## config.mk

```make
export PLATFORM = ihp-sg13g2
export DESIGN_NAME = multicycle_controller
export DESIGN_NICKNAME = d
export VERILOG_FILES = /design/src/rtl/proc_pkg.sv /design/src/rtl/cond_check.sv /design/src/rtl/multicycle_controller.sv
export SDC_FILE = /design/constraint.sdc
export NUM_CORES = 1
export LEC_CHECK = 0
export CAP_MARGIN = 10
export CORE_MARGIN = 24
export CORE_UTILIZATION = 55
export CTS_BUF_LIST = sg13g2_buf_4 sg13g2_buf_8 sg13g2_buf_16
export DETAILED_ROUTE_END_ITERATION = 10
export DONT_BUFFER_PORTS = 1
export PLACE_DENSITY = 0.86
export SLEW_MARGIN = 20
export SYNTH_ARGS = -nofsm -noshare
export SYNTH_HDL_FRONTEND = slang
export SYNTH_HIERARCHICAL = 1
export SYNTH_SLANG_ARGS = --single-unit
```

## constraint.sdc

```tcl
create_clock -name CLOCK_50 -period 2 [get_ports CLOCK_50]
set_input_delay 0.2 -clock CLOCK_50 [delete_from_list [all_inputs] [get_ports CLOCK_50]]
set_output_delay 0.2 -clock CLOCK_50 [all_outputs]
set_load 0.01 [all_outputs]
```

## src/rtl/proc_pkg.sv

```systemverilog
// rtl/proc_pkg.sv - shared state, ALU command, select and instruction-field definitions
package proc_pkg;

  typedef enum logic [2:0] {
    S_IDLE      = 3'd0,
    S_FETCH     = 3'd1,
    S_DECODE    = 3'd2,
    S_EXECUTE   = 3'd3,
    S_MEM       = 3'd4,
    S_WRITEBACK = 3'd5,
    S_HALT      = 3'd6,
    S_FAULT     = 3'd7
  } state_t;

  localparam logic [4:0] CMD_ADD = 5'b00100;
  localparam logic [4:0] CMD_SUB = 5'b00010;

  localparam logic [1:0] SRC1_RN = 2'b00;
  localparam logic [1:0] SRC1_RS = 2'b01;
  localparam logic [1:0] SRC1_PC = 2'b10;

  localparam logic [2:0] SH_IMM       = 3'b000;
  localparam logic [2:0] SH_IMM_SHIFT = 3'b001;
  localparam logic [2:0] SH_REG_SHIFT = 3'b010;
  localparam logic [2:0] SH_BRANCH    = 3'b100;

  localparam logic [1:0] CLS_DP  = 2'b00;
  localparam logic [1:0] CLS_LS  = 2'b01;
  localparam logic [1:0] CLS_BR  = 2'b10;
  localparam logic [1:0] CLS_UND = 2'b11;

  localparam logic [3:0] COND_NV = 4'b1111;
  localparam logic [3:0] REG_PC  = 4'b1111;

  localparam int COND_HI   = 31;
  localparam int COND_LO   = 28;
  localparam int CLS_HI    = 27;
  localparam int CLS_LO    = 26;
  localparam int IMM_BIT   = 25;
  localparam int OPC_HI    = 24;
  localparam int OPC_LO    = 21;
  localparam int UP_BIT    = 23;
  localparam int S_BIT     = 20;
  localparam int LOAD_BIT  = 20;
  localparam int RD_HI     = 15;
  localparam int RD_LO     = 12;
  localparam int SHREG_BIT = 4;

endpackage

```

## src/rtl/cond_check.sv

```systemverilog
// rtl/cond_check.sv - ARM condition-code evaluation against NZCV flags
module cond_check (
  input  logic [3:0] cond,
  input  logic [3:0] nzcv,
  output logic       pass
);

  logic n, z, c, v;

  assign {n, z, c, v} = nzcv;

  // 1110 (AL) and the 1111 encoding both report pass; the caller handles 1111 itself.
  always_comb begin
    pass = 1'b1;
    unique case (cond)
      4'b0000: pass = z;
      4'b0001: pass = ~z;
      4'b0010: pass = c;
      4'b0011: pass = ~c;
      4'b0100: pass = n;
      4'b0101: pass = ~n;
      4'b0110: pass = v;
      4'b0111: pass = ~v;
      4'b1000: pass = c & ~z;
      4'b1001: pass = ~c | z;
      4'b1010: pass = (n == v);
      4'b1011: pass = (n != v);
      4'b1100: pass = ~z & (n == v);
      4'b1101: pass = z | (n != v);
      default: pass = 1'b1;
    endcase
  end

endmodule

```

## src/rtl/multicycle_controller.sv

```systemverilog
// rtl/multicycle_controller.sv - multi-cycle FETCH/DECODE/EXECUTE/MEM/WRITEBACK sequencer
module multicycle_controller
  import proc_pkg::*;
#(
  parameter int MEM_TIMEOUT = 15,
  parameter int CNT_W       = 16
) (
  input  logic             CLOCK_50,
  input  logic             RESET_N,
  input  logic             run,
  input  logic [31:0]      instruction,
  input  logic [3:0]       flags,
  input  logic             dmem_ready,
  output logic [31:0]      ir,
  output logic             pc_wen,
  output logic             wen_rd,
  output logic             wen_dmem,
  output logic             wen_flags,
  output logic [4:0]       cmd,
  output logic             select_x,
  output logic             select_y,
  output logic [1:0]       select_src1,
  output logic [2:0]       select_src2shift,
  output logic [2:0]       state,
  output logic             fault,
  output logic [CNT_W-1:0] retired
);

  localparam int MW = $clog2(MEM_TIMEOUT + 1);
  localparam logic [MW-1:0] MEM_LAST = MW'(MEM_TIMEOUT - 1);

  state_t           cur, nxt;
  logic [31:0]      ir_q;
  logic [CNT_W-1:0] retired_q;
  logic             fault_q;
  logic [MW-1:0]    mem_cnt;
  logic             run_armed;
  logic             latch_ir;
  logic             retire;
  logic             cond_pass;

  logic [1:0] cls;
  logic [3:0] opc;
  logic       is_load;
  logic       is_cmp;
  logic       rd_is_pc;

  logic [4:0] op_cmd;
  logic [1:0] op_src1;
  logic [2:0] op_src2;

  assign cls      = ir_q[CLS_HI:CLS_LO];
  assign opc      = ir_q[OPC_HI:OPC_LO];
  assign is_load  = ir_q[LOAD_BIT];
  assign is_cmp   = (opc[3:2] == 2'b10);
  assign rd_is_pc = (ir_q[RD_HI:RD_LO] == REG_PC);

  cond_check u_cond_check (
    .cond (ir_q[COND_HI:COND_LO]),
    .nzcv (flags),
    .pass (cond_pass)
  );

  // Operand routing per class; held from EXECUTE through MEM/WRITEBACK so results stay stable.
  always_comb begin
    op_cmd  = 5'b00000;
    op_src1 = SRC1_RN;
    op_src2 = SH_IMM;
    unique case (cls)
      CLS_DP: begin
        op_cmd = {1'b0, opc};
        if (ir_q[IMM_BIT])        op_src2 = SH_IMM;
        else if (!ir_q[SHREG_BIT]) op_src2 = SH_IMM_SHIFT;
        else                       op_src2 = SH_REG_SHIFT;
      end
      CLS_LS: op_cmd = ir_q[UP_BIT] ? CMD_ADD : CMD_SUB;
      CLS_BR: begin
        op_cmd  = CMD_ADD;
        op_src1 = SRC1_PC;
        op_src2 = SH_BRANCH;
      end
      default: ;
    endcase
  end

  always_comb begin
    nxt              = cur;
    pc_wen           = 1'b0;
    wen_rd           = 1'b0;
    wen_dmem         = 1'b0;
    wen_flags        = 1'b0;
    cmd              = 5'b00000;
    select_x         = 1'b0;
    select_y         = 1'b0;
    select_src1      = SRC1_RN;
    select_src2shift = SH_IMM;
    latch_ir         = 1'b0;
    retire           = 1'b0;
    unique case (cur)
      S_IDLE: if (run) nxt = S_FETCH;
      S_FETCH: begin
        latch_ir = 1'b1;
        nxt      = S_DECODE;
      end
      S_DECODE: begin
        if (ir_q[COND_HI:COND_LO] == COND_NV) begin
          nxt = S_HALT;
        end else if (!cond_pass) begin
          pc_wen = 1'b1;
          retire = 1'b1;
          nxt    = S_FETCH;
        end else begin
          nxt = S_EXECUTE;
        end
      end
      S_EXECUTE: begin
        cmd              = op_cmd;
        select_src1      = op_src1;
        select_src2shift = op_src2;
        unique case (cls)
          CLS_DP: begin
            wen_flags = ir_q[S_BIT];
            nxt       = S_WRITEBACK;
          end
          CLS_LS: nxt = S_MEM;
          CLS_BR: begin
            // Branch target goes to R15 through the register file, not pc_wen.
            select_y = 1'b1;
            wen_rd   = 1'b1;
            retire   = 1'b1;
            nxt      = S_FETCH;
          end
          default: begin
            pc_wen = 1'b1;
            retire = 1'b1;
            nxt    = S_FETCH;
          end
        endcase
      end
      S_MEM: begin
        cmd              = op_cmd;
        select_src1      = op_src1;
        select_src2shift = op_src2;
        wen_dmem         = ~is_load;
        if (dmem_ready) begin
          if (is_load) begin
            nxt = S_WRITEBACK;
          end else begin
            pc_wen = 1'b1;
            retire = 1'b1;
            nxt    = S_FETCH;
          end
        end else if (mem_cnt == MEM_LAST) begin
          nxt = S_FAULT;
        end
      end
      S_WRITEBACK: begin
        cmd              = op_cmd;
        select_src1      = op_src1;
        select_src2shift = op_src2;
        wen_rd           = (cls == CLS_LS) | ~is_cmp;
        select_x         = (cls == CLS_LS);
        pc_wen           = ~rd_is_pc;
        retire           = 1'b1;
        nxt              = S_FETCH;
      end
      S_HALT: if (run && run_armed) nxt = S_FETCH;
      S_FAULT: nxt = S_FAULT;
      default: nxt = S_IDLE;
    endcase
  end

  always_ff @(posedge CLOCK_50 or negedge RESET_N) begin
    if (!RESET_N) begin
      cur       <= S_IDLE;
      ir_q      <= 32'h0;
      retired_q <= '0;
      fault_q   <= 1'b0;
      mem_cnt   <= '0;
      run_armed <= 1'b0;
    end else begin
      cur <= nxt;
      if (latch_ir) ir_q <= instruction;
      if (retire) retired_q <= retired_q + CNT_W'(1);
      if (nxt == S_FAULT) fault_q <= 1'b1;
      mem_cnt <= (cur == S_MEM) ? mem_cnt + MW'(1) : '0;
      // HALT exits only on a fresh run edge: run must be seen low while halted.
      if (cur != S_HALT) run_armed <= 1'b0;
      else if (!run)     run_armed <= 1'b1;
    end
  end

  assign ir      = ir_q;
  assign state   = cur;
  assign fault   = fault_q;
  assign retired = retired_q;

endmodule

```

Word-level counts from Yosys, hierarchy flattened --
Cells that the tools add are included.
Word-level totals: input port bits 40, register bits after elaboration 57, output and inout bits 68, logic and storage cells 96
Cells by class: reductions and logical operators 7, $add $sub $neg 2, mux-type cells 38, equality and inequality tests 31, bitwise operators 12
Operators by type and width (count):
- equality test 4 bit, second input constant | 9
- 2-to-1 mux 3 bit | 8
- case mux 3 bit (8 select lines) | 1
- adder 16 x 1 -> 16 bit, second input constant | 1
- equality test 4 x 3 -> 1 bit, second input constant | 4
- equality test 3 bit, second input constant | 5
- 2-to-1 mux 1 bit | 15
- case mux 1 bit (14 select lines) | 1
- case mux 3 bit (2 select lines) | 2
- case mux 4 bit (3 select lines) | 1
- 2-to-1 mux 2 bit | 5
- equality test 4 x 2 -> 1 bit, second input constant | 2
- case mux 1 bit (4 select lines) | 2
- inverter 1 bit | 7
- equality test 3 x 2 -> 1 bit, second input constant | 2
- OR reduction 3 bit | 2
- 2-to-1 mux 5 bit | 1
- adder 4 x 1 -> 4 bit, second input constant | 1
- equality test 2 bit, second input constant | 2
- equality test 4 x 1 -> 1 bit, second input constant | 1
- logical NOT 4 bit | 1
- 2-to-1 mux 4 bit | 1
- equality test 3 x 1 -> 1 bit, second input constant | 1
- logical NOT 3 bit | 1
- other kinds (11) | 14

Depth between registers and ports, before layout --
Gate-level depths: netlist of the first run.
depth after elaboration 7, gate-level depth with buffers 10, depth with buffers taken out 8

Cells and area by module --
Netlist of the first run, hierarchy kept.
Modules (own cells, without submodules):
- multicycle_controller | cells an instance 231, area an instance 4866.1 sq um, times used 1, sequential area each 2792.4 sq um
- cond_check | cells an instance 24, area an instance 284.9 sq um, times used 1, sequential area each 0.0 sq um

Worst setup path after synthesis of the first run --
OpenSTA, ideal clock, no wires.
path type flip-flop to flip-flop, start reg ir_q[29], in the netlist ir[29], end reg retired_q[5], in the netlist retired[5], slack 0.464 ns, period minus slack after synthesis 1.536 ns, library setup time 0.124 ns, data arrival time 1.412 ns, data required time 1.876 ns, path buffers 2, stages on the path, launching flop included 11, cell sequence dfrbpq_1 -> mux4_1 -> o21ai_1 -> a221oi_1 -> a21o_1 -> nor4_1 -> a221oi_1 -> buf_4 -> buf_8 -> nor3_2 -> xor2_1
Between the ends: longest elaborated chain between the ends 5, elaborated cells between the ends (all ways) 19, classes of those cells eq/ne (14); mux (4); reduce/logical (1)
RTL lines:
- from (decl) | RTL line multicycle_controller.sv:33 | logic [31:0] ir_q;
- from (signal assigned) | RTL line multicycle_controller.sv:183 | if (latch_ir) ir_q <= instruction;
- equality test 4 bit, or another cell as far along | RTL line cond_check.sv:15 | unique case (cond)
- case mux 1 bit (14 select lines) * | RTL line cond_check.sv:15
- via cond_pass | RTL line multicycle_controller.sv:40 | logic cond_pass;
- 2-to-1 mux 1 bit * | RTL line multicycle_controller.sv:108 | end else if (!cond_pass) begin
- 2-to-1 mux 1 bit * | RTL line multicycle_controller.sv:106 | if (ir_q[COND_HI:COND_LO] == COND_NV) begin
- case mux 1 bit (4 select lines) * | RTL line multicycle_controller.sv:99 | unique case (cur)
- to (signal assigned) | RTL line multicycle_controller.sv:184 | if (retire) retired_q <= retired_q + CNT_W'(1);
- to (decl) | RTL line multicycle_controller.sv:34 | logic [CNT_W-1:0] retired_q;
The timed path passes the listed nets; every way through them passes the cells marked *. A chain may end at the register's enable or synchronous reset.

Worst setup path in the final report of the first run --
start reg ir_q[29], in the netlist ir[29], end out pc_wen
Between the ends: longest elaborated chain between the ends 5, elaborated cells between the ends (all ways) 19, classes of those cells eq/ne (14); mux (4); reduce/logical (1)
RTL lines:
- equality test 4 bit, or another cell as far along | RTL line cond_check.sv:15
- case mux 1 bit (14 select lines) * | RTL line cond_check.sv:15
- via cond_pass | RTL line multicycle_controller.sv:40
- 2-to-1 mux 1 bit * | RTL line multicycle_controller.sv:108
- 2-to-1 mux 1 bit * | RTL line multicycle_controller.sv:106
- case mux 1 bit (4 select lines) * | RTL line multicycle_controller.sv:99
- to (decl) | RTL line multicycle_controller.sv:15 | output logic pc_wen,
Marked as above.

==> flow_metrics.py, run 1 <==
metrics = {
    "run": {
        "max-cap-violations": 0,
    },
    "grt": {
        "grt_max_degree": 58,
        "grt.busiest_layer": "Metal2",
        "metal2_usage_pct": 21.1,
        "antenna_found_initial": 0,
        "first_global_vias": 2162,
        "metal3_usage_pct": 10.8,
        "grt-ovfl-total": 0,
        "groute.usage.overall_pct": 7.70,
        "grt_use_metal4_pct": 0.0858,
        "grt_first_pass_wirelength_um": 17400,
    },
    "floorplan": {
        "start_util_pct": 58.9,
        "die-height_um": 145,
        "pin_count": 108,
        "std_cell_rows": 24,
        "core_area_um2": 8750,
        "die_width_um": 145,
        "taps": 0,
        "die_area_um2": 21000,
    },
    "synthesis": {
        "ys_seq_elements": 57,
        "ys_seq_area_share_pct": 54.2,
        "avgSynthCellArea_um2": 20.2,
        "ys_types": 37,
        "synth_cells": 255,
        "yosysWarnings": 4,
        "synth_area_um2": 5150,
    },
    "setup_path": {
        "critPathKind": "reg -> out",
        "cp.arrival_ns": 1.64,
        "cp-start-kind": "flip-flop",
        "cp_max_fo": 5,
        "end_kind": "output pin",
        "critPathRequiredTime_ns": 1.80,
    },
    "timing": {
        "drv_slew": 0,
        "setup_viol": 0,
        "tightest_slew_ns": 0.367,
        "period_minus_slack_ns": 1.84,
        "max_freq_mhz": 542,
        "clock_skew_ns": 0.00291,
        "relSlewSlack_pct": 85.4,
        "min_period_over_period_pct": 92.2,
        "finalHoldViolCount": 0,
        "drv_fanout": 1,
        "fin_setup_tns_ns": 0,
    },
    "status": {
        "violations": "fanout limit",
        "status": "complete, but fails checks",
    },
    "clock_tree": {
        "cts_buffers": 17,
        "clkTransAtPathRegs_ns": 0.03,
        "cts.sinks": 57,
        "clk_latency_ns": 0.45,
        "h-tree-depth": 4,
        "cts_tree": "built",
        "cts_root_buf": "buf_4",
        "cts_buffer_depth": 2,
    },
    "placement": {
        "post-dp-hpwl_um": 8190,
        "portBuffers": 0,
        "place_congestion": 0.538,
    },
    "layout": {
        "antennaDiodeCount": 0,
        "drive_above_1_share_pct": 11.1,
        "syn_to_final_growth_pct": 28.6,
        "fillers": 321,
        "nets": 368,
        "layout_common_cells": "dfrbpq_1, dlygate4sd3_1, mux2_1, buf_1, inv_1",
        "final_util_pct": 75.7,
        "final_common_cell": "dfrbpq_1",
    },
    "route": {
        "drt_iter0_drc": 191,
        "drcViolationCount": 0,
        "dr.pass1.iters": 4,
        "routed_via_density": 6.65,
        "wl_per_cell_um": 37.6,
        "vias": 2213,
        "drt-total-wl_um": 12500,
        "antenna_left": 0,
    },
    "pwr": {
        "ir_drop_uv": 3920,
        "power.density_nw_per_um2": 502,
        "leakage_nw": 196,
    },
    "worst_hold_path": {
        "hp-class": "in -> reg",
    },
}
==> report_power, final <==
group | switching (mW) | internal (mW) | total (mW)
clock | 0.433 | 1.23 | 1.66
combinational | 0.0430 | 0.0547 | 0.0978
sequential | 0.0246 | 1.54 | 1.57
==> cell usage after synthesis (all sizes together) <==
cell    number  share of area, %
a22oi        3              0.63
nor4         5               1.7
inv         14               1.5
and4         2              0.56
and2         7               1.3
or2          3              0.56
and3         4              0.99
nand3b       5               1.2
nand2       11               1.5
xnor2       11               3.1
nand4        6               1.3
buf         12               2.7
a21o         3              0.74
dfrbpq      57                54
nor3        13               3.1
nor2        15               2.1
or4          1              0.28
xor2        10               2.8
a221oi       4               1.1
a21oi        7               1.2
tielo        1              0.14
nand3        5              0.88
mux2        32                11
nand2b       9               1.6
nor2b        7               1.4
o21ai        7               1.2
mux4         1              0.74
==> final timing paths <==
kind                             from          to  slack (ns)  cells after the start
min                        dmem_ready    state[2]        0.03                      3
min reg2reg                     fault       fault        0.33                      1
min in group asynchronous     RESET_N      ir[29]        0.46                      2
max                            ir[29]      pc_wen        0.16                      8
max in group asynchronous     RESET_N      ir[18]        1.07                      4
max reg2reg                    ir[29]  retired[4]        0.19                     11
==> cell type report <==
type / instances / area [µm²] / area share (%)
inverters: 14 / 78.0 / 1.18
clock inverters: 7 / 38.1 / 0.575
clock buffers: 17 / 740 / 11.2
repair buffers: 65 / 816 / 12.3
flip-flops and latches: 57 / 2790 / 42.2
multi-input cells: 171 / 2140 / 32.4
tie cells: 2 / 14.5 / 0.219
==> critical path, stage by stage, from the launching register on <==
cell and delay, ns:
dfrbpq_1 0.21, buf_2 0.13, nand2b_1 0.12, nor3_1 0.12, a221oi_1 0.10, a21o_1 0.15, nor4_2 0.19, a21oi_1 0.07
o21ai_1 0.11
==> what timing repair did <==
item / 4_1_cts / 5_1_grt
setup buffers: 0 / 3
hold endpoints to repair: 94 / 0
hold buffers: 35 / 0
gates resized for setup: 0 / 2
endpoints found under the setup margin: 0 / 14
==> cell families (layout without fill, tap and decap cells) <==
kind of cell,after synthesis,count (layout),share of synthesized area [%]
flops,57,57,54.2
simple gates,93,93,18.5
xor+xnor,21,21,5.92
compound gates,24,24,4.96
other cells,1,2,0.141
buf+inv,26,103,4.23
mux,33,33,12.0
==> through the flow <==
step / worst slack [ns] / cell area, µm² / hold slack (ns) / total power [mW] / instances
5_1_grt: -0.00177 / 6620 / 0.0441 / 3.40 / 333
2_1_floorplan: 0.464 / 5160 / 0.282 / 1.60 / 256
3_5_place_dp: 0.0764 / 5160 / 0.305 / 1.61 / 261
3_3_place_gp: 0.216 / 5160 / 0.300 / 1.61 / 261
4_1_cts: 0.0285 / 6510 / 0.00711 / 3.33 / 320
6_report: 0.157 / 6620 / 0.0267 / 3.33 / 333
==> metal layers <==
metal	wire length [µm]	share of wire, %
Metal2	7130	57
Metal3	5160	41
Metal4	253	2.0
Metal5	0	0
==> sequential cells by signal, summed over array words and instances (netlist names) <==
register	flops
retired	16
run_armed	1
state	3
mem_cnt	4
ir	32
fault	1
(Power assumes the default switching activity.)
==> run 2, diff against run 1 <==
PLACE_DENSITY = 0.89   (was 0.86)
SYNTH_HIERARCHICAL = not set   (was 1)
clock period = 1.6 ns   (was 2 ns; I/O delays follow)
==> run 2 against run 1 <==
The flow finishes with violations (fanout limit, setup timing). Worst hold slack better by 0.036 ns. Synthesized cell count stayed put. Via count is 3.0% higher. Cell area is 1.6% higher. First-iteration DRC count is 16% higher. Non-clock buffer count is 19 higher. Core utilization is 1.6 points higher. Combinational power grew to 19 times the previous value. Sequential share of layout area is 0.52 points lower. Clock skew is 0.00071 ns higher. Count of clock-buffer cells in the layout stayed put. Largest power group is now sequential cells.
==> flow_metrics.py, run 2 <==
metrics = {
    "status": {
        "status": "complete, but fails checks",
        "violations": "fanout limit, setup timing",
    },
    "route": {
        "dr.pass1.iters": 4,
        "vias": 2279,
        "drt_iter0_drc": 221,
        "drt-total-wl_um": 12700,
        "drcViolationCount": 0,
        "routed_via_density": 6.49,
        "wl_per_cell_um": 36.2,
        "antenna_left": 0,
    },
    "floorplan": {
        "die_width_um": 144,
        "die_area_um2": 20800,
        "taps": 0,
        "start_util_pct": 58.6,
        "die-height_um": 144,
        "std_cell_rows": 24,
        "core_area_um2": 8710,
        "pin_count": 108,
    },
    "synthesis": {
        "synth_cells": 255,
        "ys_seq_elements": 57,
        "avgSynthCellArea_um2": 20.0,
        "ys_types": 37,
        "yosysMostFrequentCell": "dfrbpq_1",
        "synthTopCellsByCount": "dfrbpq_1, mux2_1, nand2_1, xnor2_1, nand4_1",
        "synth_area_um2": 5110,
        "synth_top_cell_area_share_pct": 54.7,
        "yosysWarnings": 1,
        "ys_seq_area_share_pct": 54.7,
        "synth_top_flop_cell": "dfrbpq_1",
        "synth_top_area_cell": "dfrbpq_1",
        "ys_top_cells_by_area": "dfrbpq_1, mux2_1, xnor2_1, nand2_1, nand4_1",
    },
    "timing": {
        "period_minus_slack_ns": 1.74,
        "rsz0062_at_grt": "yes",
        "drv_slew": 0,
        "max_freq_mhz": 575,
        "min_period_over_period_pct": 109,
        "drv_fanout": 1,
        "tightest_slew_ns": 0.324,
        "setup_ws_ns": -0.139,
        "relSlewSlack_pct": 87.1,
        "fin_setup_tns_ns": -0.139,
        "finalHoldViolCount": 0,
        "setup_viol": 1,
        "whs_ns": 0.0627,
        "clock_skew_ns": 0.00362,
    },
    "grt": {
        "grt.busiest_layer": "Metal2",
        "grt_first_pass_wirelength_um": 18100,
        "grt_max_degree": 58,
        "grt-ovfl-total": 0,
        "grt_use_metal4_pct": 0.321,
        "metal3_usage_pct": 10.6,
        "antenna_found_initial": 0,
        "metal2_usage_pct": 22.8,
        "groute.usage.overall_pct": 8.06,
        "first_global_vias": 2213,
    },
    "layout": {
        "seqCellArea_um2": 2800,
        "layout_common_cells": "dfrbpq_1, buf_1, dlygate4sd3_1, mux2_1, nand2_1",
        "drive_above_1_share_pct": 13.4,
        "antennaDiodeCount": 0,
        "final_common_cell": "dfrbpq_1",
        "final_util_pct": 77.3,
        "stdcell_count": 351,
        "multi_input_area_um2": 2110,
        "fillers": 313,
        "fin_area_um2": 6730,
        "largest_reg_flops": 32,
        "nets": 386,
        "syn_to_final_growth_pct": 31.8,
    },
    "placement": {
        "pre_cts_ws_ns": 0.101,
        "post-dp-hpwl_um": 8440,
        "dp_cells": 267,
        "portBuffers": 0,
        "dpl_cell_area_um2": 5130,
        "place_congestion": 0.567,
    },
    "setup_path": {
        "end_kind": "output pin",
        "cp.arrival_ns": 1.58,
        "cp-start-kind": "flip-flop",
        "cp_max_fo": 5,
        "critPathRequiredTime_ns": 1.44,
        "crit_chain": "buf_2 -> mux2_1 -> or4_2 -> nand3b_1 -> nand3_1 -> nand2b_1 -> nand4_1",
        "critPathKind": "reg -> out",
        "cp_slowest_stage_delay_ns": 0.22,
        "worst_path_max_delay_cell": "or4_2",
    },
    "clock_tree": {
        "cts_root_buf": "buf_4",
        "cts.sinks": 57,
        "h-tree-depth": 4,
        "clkTransAtPathRegs_ns": 0.03,
        "clk_latency_ns": 0.45,
        "cts_tree": "built",
        "cts_buffer_depth": 2,
        "cts_buffers": 17,
    },
    "run": {
        "max-cap-violations": 0,
    },
    "worst_hold_path": {
        "hp-class": "in -> reg",
    },
    "pwr": {
        "power.density_nw_per_um2": 1050,
        "ir_drop_uv": 8980,
        "p_total_mw": 7.05,
        "leakage_nw": 192,
    },
}
## run 2: changes by cell type in the layout (fill, tap and decap cells not counted), sizes merged, moves of 3 or more
| cell | change |
|---|---|
| o21ai | +4 |
| nand3 | +4 |
| nand4 | +6 |
| nor4 | -3 |
| nor3 | -6 |
| buf | +19 |
| nor2 | -4 |
| xnor2 | +4 |
| xor2 | -4 |
| inv | -3 |
| nand2 | +9 |
## run 2: cell families after synthesis
group / share of synthesized area, %
compound gates: 4.69
xor+xnor: 5.97
buf+inv: 4.55
flops: 54.7
mux: 12.1
other cells: 0.142
simple gates: 17.8
## run 2: area by class of cell
type,count,share of cell area [%]
Sequential cell,57,41.6
Multi-Input combinational cell,173,31.4
Timing Repair Buffer,84,14.3
Clock buffer,17,11.0
Inverter,11,0.916
Clock inverter,7,0.566
Tie cell,2,0.216
## run 2: layer usage
layer	routed length, µm	share of wire (%)
Metal2	7260	57
Metal3	4900	39
Metal4	558	4.4
Metal5	0	0
## run 2: worst max-delay path, delay by kind of cell (launching register included)
kind                   cells  cell delay [ns]
buffers and inverters      1             0.11
DFF                        1             0.21
muxes                      1             0.18
and+or+nand+nor            5             0.62
## run 2: final timing paths
| check | from | end | cells past startpoint | slack [ns] |
|---|---|---|---|---|
| worst max-delay path | ir[29] | pc_wen | 7 | -0.14 |
| worst max register to register | ir[31] | retired[4] | 9 | 0.09 |
| min in group asynchronous | RESET_N | ir[14] | 2 | 0.35 |
| max in group asynchronous | RESET_N | ir[23] | 4 | 0.70 |
| worst min-delay path | run | state[2] | 5 | 0.06 |
| worst min register to register | mem_cnt[0] | mem_cnt[0] | 1 | 0.33 |
## run 2: report_power, final
group	total, mW	switching [mW]	internal, mW
sequential	3.16	0.485	2.68
combinational	1.81	0.874	0.940
clock	2.08	0.540	1.54
## run 2: repair_timing
item | 4_1_cts | 5_1_grt
setup endpoints to repair | 5 | 10
resized for setup | 14 | 7
hold buffers | 35 | 0
pin swaps | 5 | 3
setup buffers | 5 | 10
hold endpoints to repair | 92 | 0
==> run 3, diff against run 2 <==
CORE_ASPECT_RATIO = 1.75   (was not set)
==> run 3 against run 2 <==
The flow still finishes with violations (fanout limit, setup timing). Clock skew rose by 0.0018 ns. Clock power barely moved. Non-clock buffer count fell by 10. Via count fell by 3.4%. Critical endpoint unchanged. Largest cell class unchanged.
==> flow_metrics.py, run 3 (same netlist as run 2, synthesis figures left out) <==
metrics = {
    "status": {
        "status": "complete, but fails checks",
        "violations": "fanout limit, setup timing",
    },
    "placement": {
        "portBuffers": 0,
        "pre_cts_ws_ns": 0.124,
        "post-dp-hpwl_um": 8490,
        "dp_cells": 262,
        "dpl_cell_area_um2": 5080,
        "place_congestion": 0.543,
    },
    "layout": {
        "fillers": 340,
        "final_common_cell": "dfrbpq_1",
        "largest_reg_flops": 32,
        "nets": 376,
        "drive_above_1_share_pct": 11.4,
        "fin_area_um2": 6640,
        "layout_common_cells": "dfrbpq_1, buf_1, dlygate4sd3_1, mux2_1, nand2_1",
        "final_util_pct": 73.5,
        "antennaDiodeCount": 0,
        "syn_to_final_growth_pct": 30.1,
        "stdcell_count": 341,
    },
    "clock_tree": {
        "cts_buffer_depth": 2,
        "cts_tree": "built",
        "clkTransAtPathRegs_ns": 0.03,
        "cts_root_buf": "buf_4",
        "cts.sinks": 57,
        "h-tree-depth": 4,
        "clk_latency_ns": 0.45,
        "cts_buffers": 17,
    },
    "route": {
        "vias": 2202,
        "wl_metal2_um": 7150,
        "dr_wl_metal3_um": 4660,
        "drt_iter0_drc": 124,
        "drcViolationCount": 0,
        "wl_per_cell_um": 35.8,
        "route.metal4.wl_um": 387,
        "drt-total-wl_um": 12200,
        "dr.pass1.iters": 4,
        "antenna_left": 0,
        "routed_via_density": 6.46,
    },
    "floorplan": {
        "die_width_um": 121,
        "die_area_um2": 21200,
        "pin_count": 108,
        "die-height_um": 175,
        "start_util_pct": 56.5,
        "taps": 0,
        "core_area_um2": 9040,
        "std_cell_rows": 33,
    },
    "setup_path": {
        "ff2ff_path_depth": 10,
        "critPathRequiredTime_ns": 1.44,
        "critPathKind": "reg -> out",
        "r2r-start": "ir[28]",
        "cp_max_fo": 5,
        "crit_chain": "or2_1 -> o21ai_1 -> a221oi_1 -> nand3b_1 -> nand3_1 -> nand2b_1 -> nand4_1",
        "cp_slowest_stage_delay_ns": 0.23,
        "reg2reg_slack_ns": 0.11,
        "r2r-end": "retired[9]",
        "end_kind": "output pin",
        "cp-start-kind": "flip-flop",
        "cp.arrival_ns": 1.51,
        "worst_path_max_delay_cell": "dfrbpq_2",
    },
    "grt": {
        "metal3_usage_pct": 10.6,
        "grt_use_metal4_pct": 0.196,
        "grt.busiest_layer": "Metal2",
        "grt_first_pass_wirelength_um": 17200,
        "groute.usage.overall_pct": 7.90,
        "metal2_usage_pct": 22.0,
        "first_global_vias": 2173,
        "grt-ovfl-total": 0,
        "antenna_found_initial": 0,
        "grt_max_degree": 58,
    },
    "pwr": {
        "p_total_mw": 6.97,
        "leakage_nw": 218,
        "ir_drop_uv": 15800,
        "power.density_nw_per_um2": 1050,
    },
    "timing": {
        "whs_ns": 0.0429,
        "setup_ws_ns": -0.0720,
        "min_period_over_period_pct": 104,
        "fin_setup_tns_ns": -0.0720,
        "tightest_slew_ns": 0.322,
        "setup_viol": 1,
        "max_freq_mhz": 598,
        "period_minus_slack_ns": 1.67,
        "drv_slew": 0,
        "rsz0062_at_grt": "yes",
        "finalHoldViolCount": 0,
        "drv_fanout": 1,
        "relSlewSlack_pct": 87.1,
        "clock_skew_ns": 0.00542,
    },
    "run": {
        "max-cap-violations": 0,
    },
    "worst_hold_path": {
        "hp-class": "in -> reg",
        "hold_start": "run",
        "whs_path_depth": 2,
        "holdPathEnd": "state[0]",
    },
}
## run 3: changes by cell type in the layout (fill, tap and decap cells not counted)
| cell | change |
|---|---|
| buf_2 | -4 |
| buf_4 | -1 |
| buf_8 | +1 |
| nor4_2 | -1 |
| and2_2 | -2 |
| buf_1 | -6 |
| nor4_1 | +1 |
| nand2_1 | +1 |
| and2_1 | +2 |
| nand2_2 | -1 |
## run 3: worst max-delay path by stage
stage / endpoint / slack (ns) / start
2_1_floorplan: retired[13] / 0.28 / ir[29]
3_3_place_gp: retired[13] / 0.19 / ir[29]
3_5_place_dp: retired[13] / 0.12 / ir[29]
4_1_cts: pc_wen / -0.09 / ir[28]
5_1_grt: pc_wen / -0.16 / ir[28]
6_report: pc_wen / -0.07 / ir[28]
## run 3: area by class of cell
class | count | area [µm²] | share of cell area [%]
Inverter | 11 | 61.7 | 0.928
Multi-Input combinational cell | 173 | 2100 | 31.5
Timing Repair Buffer | 74 | 891 | 13.4
Sequential cell | 57 | 2800 | 42.2
Clock buffer | 17 | 740 | 11.1
Tie cell | 2 | 14.5 | 0.218
Clock inverter | 7 | 38.1 | 0.573
## run 3: per-layer routing
metal   vias up  share of wire, %
Metal5        -                 0
Metal4        0               3.2
Metal3       75                38
Metal2     1024                59
Metal1     1103                 -
## run 3: power by group
group | internal [mW] | switching (mW)
sequential | 2.68 | 0.470
combinational | 0.913 | 0.830
clock | 1.54 | 0.541
total | 5.13 | 1.84
## run 3: timing repair
item | in CTS | in global routing
pin swaps | 5 | 3
setup buffers | 5 | 10
hold buffers | 35 | 0
endpoints found under the hold margin | 91 | 0
resized for setup | 9 | 5
endpoints found under the setup margin | 5 | 20
## run 3: critical path, delay by kind of cell, from the launching register on
kind	cells	cell delay (ns)
simple gates	5	0.65
flops	1	0.23
compound gates	2	0.19
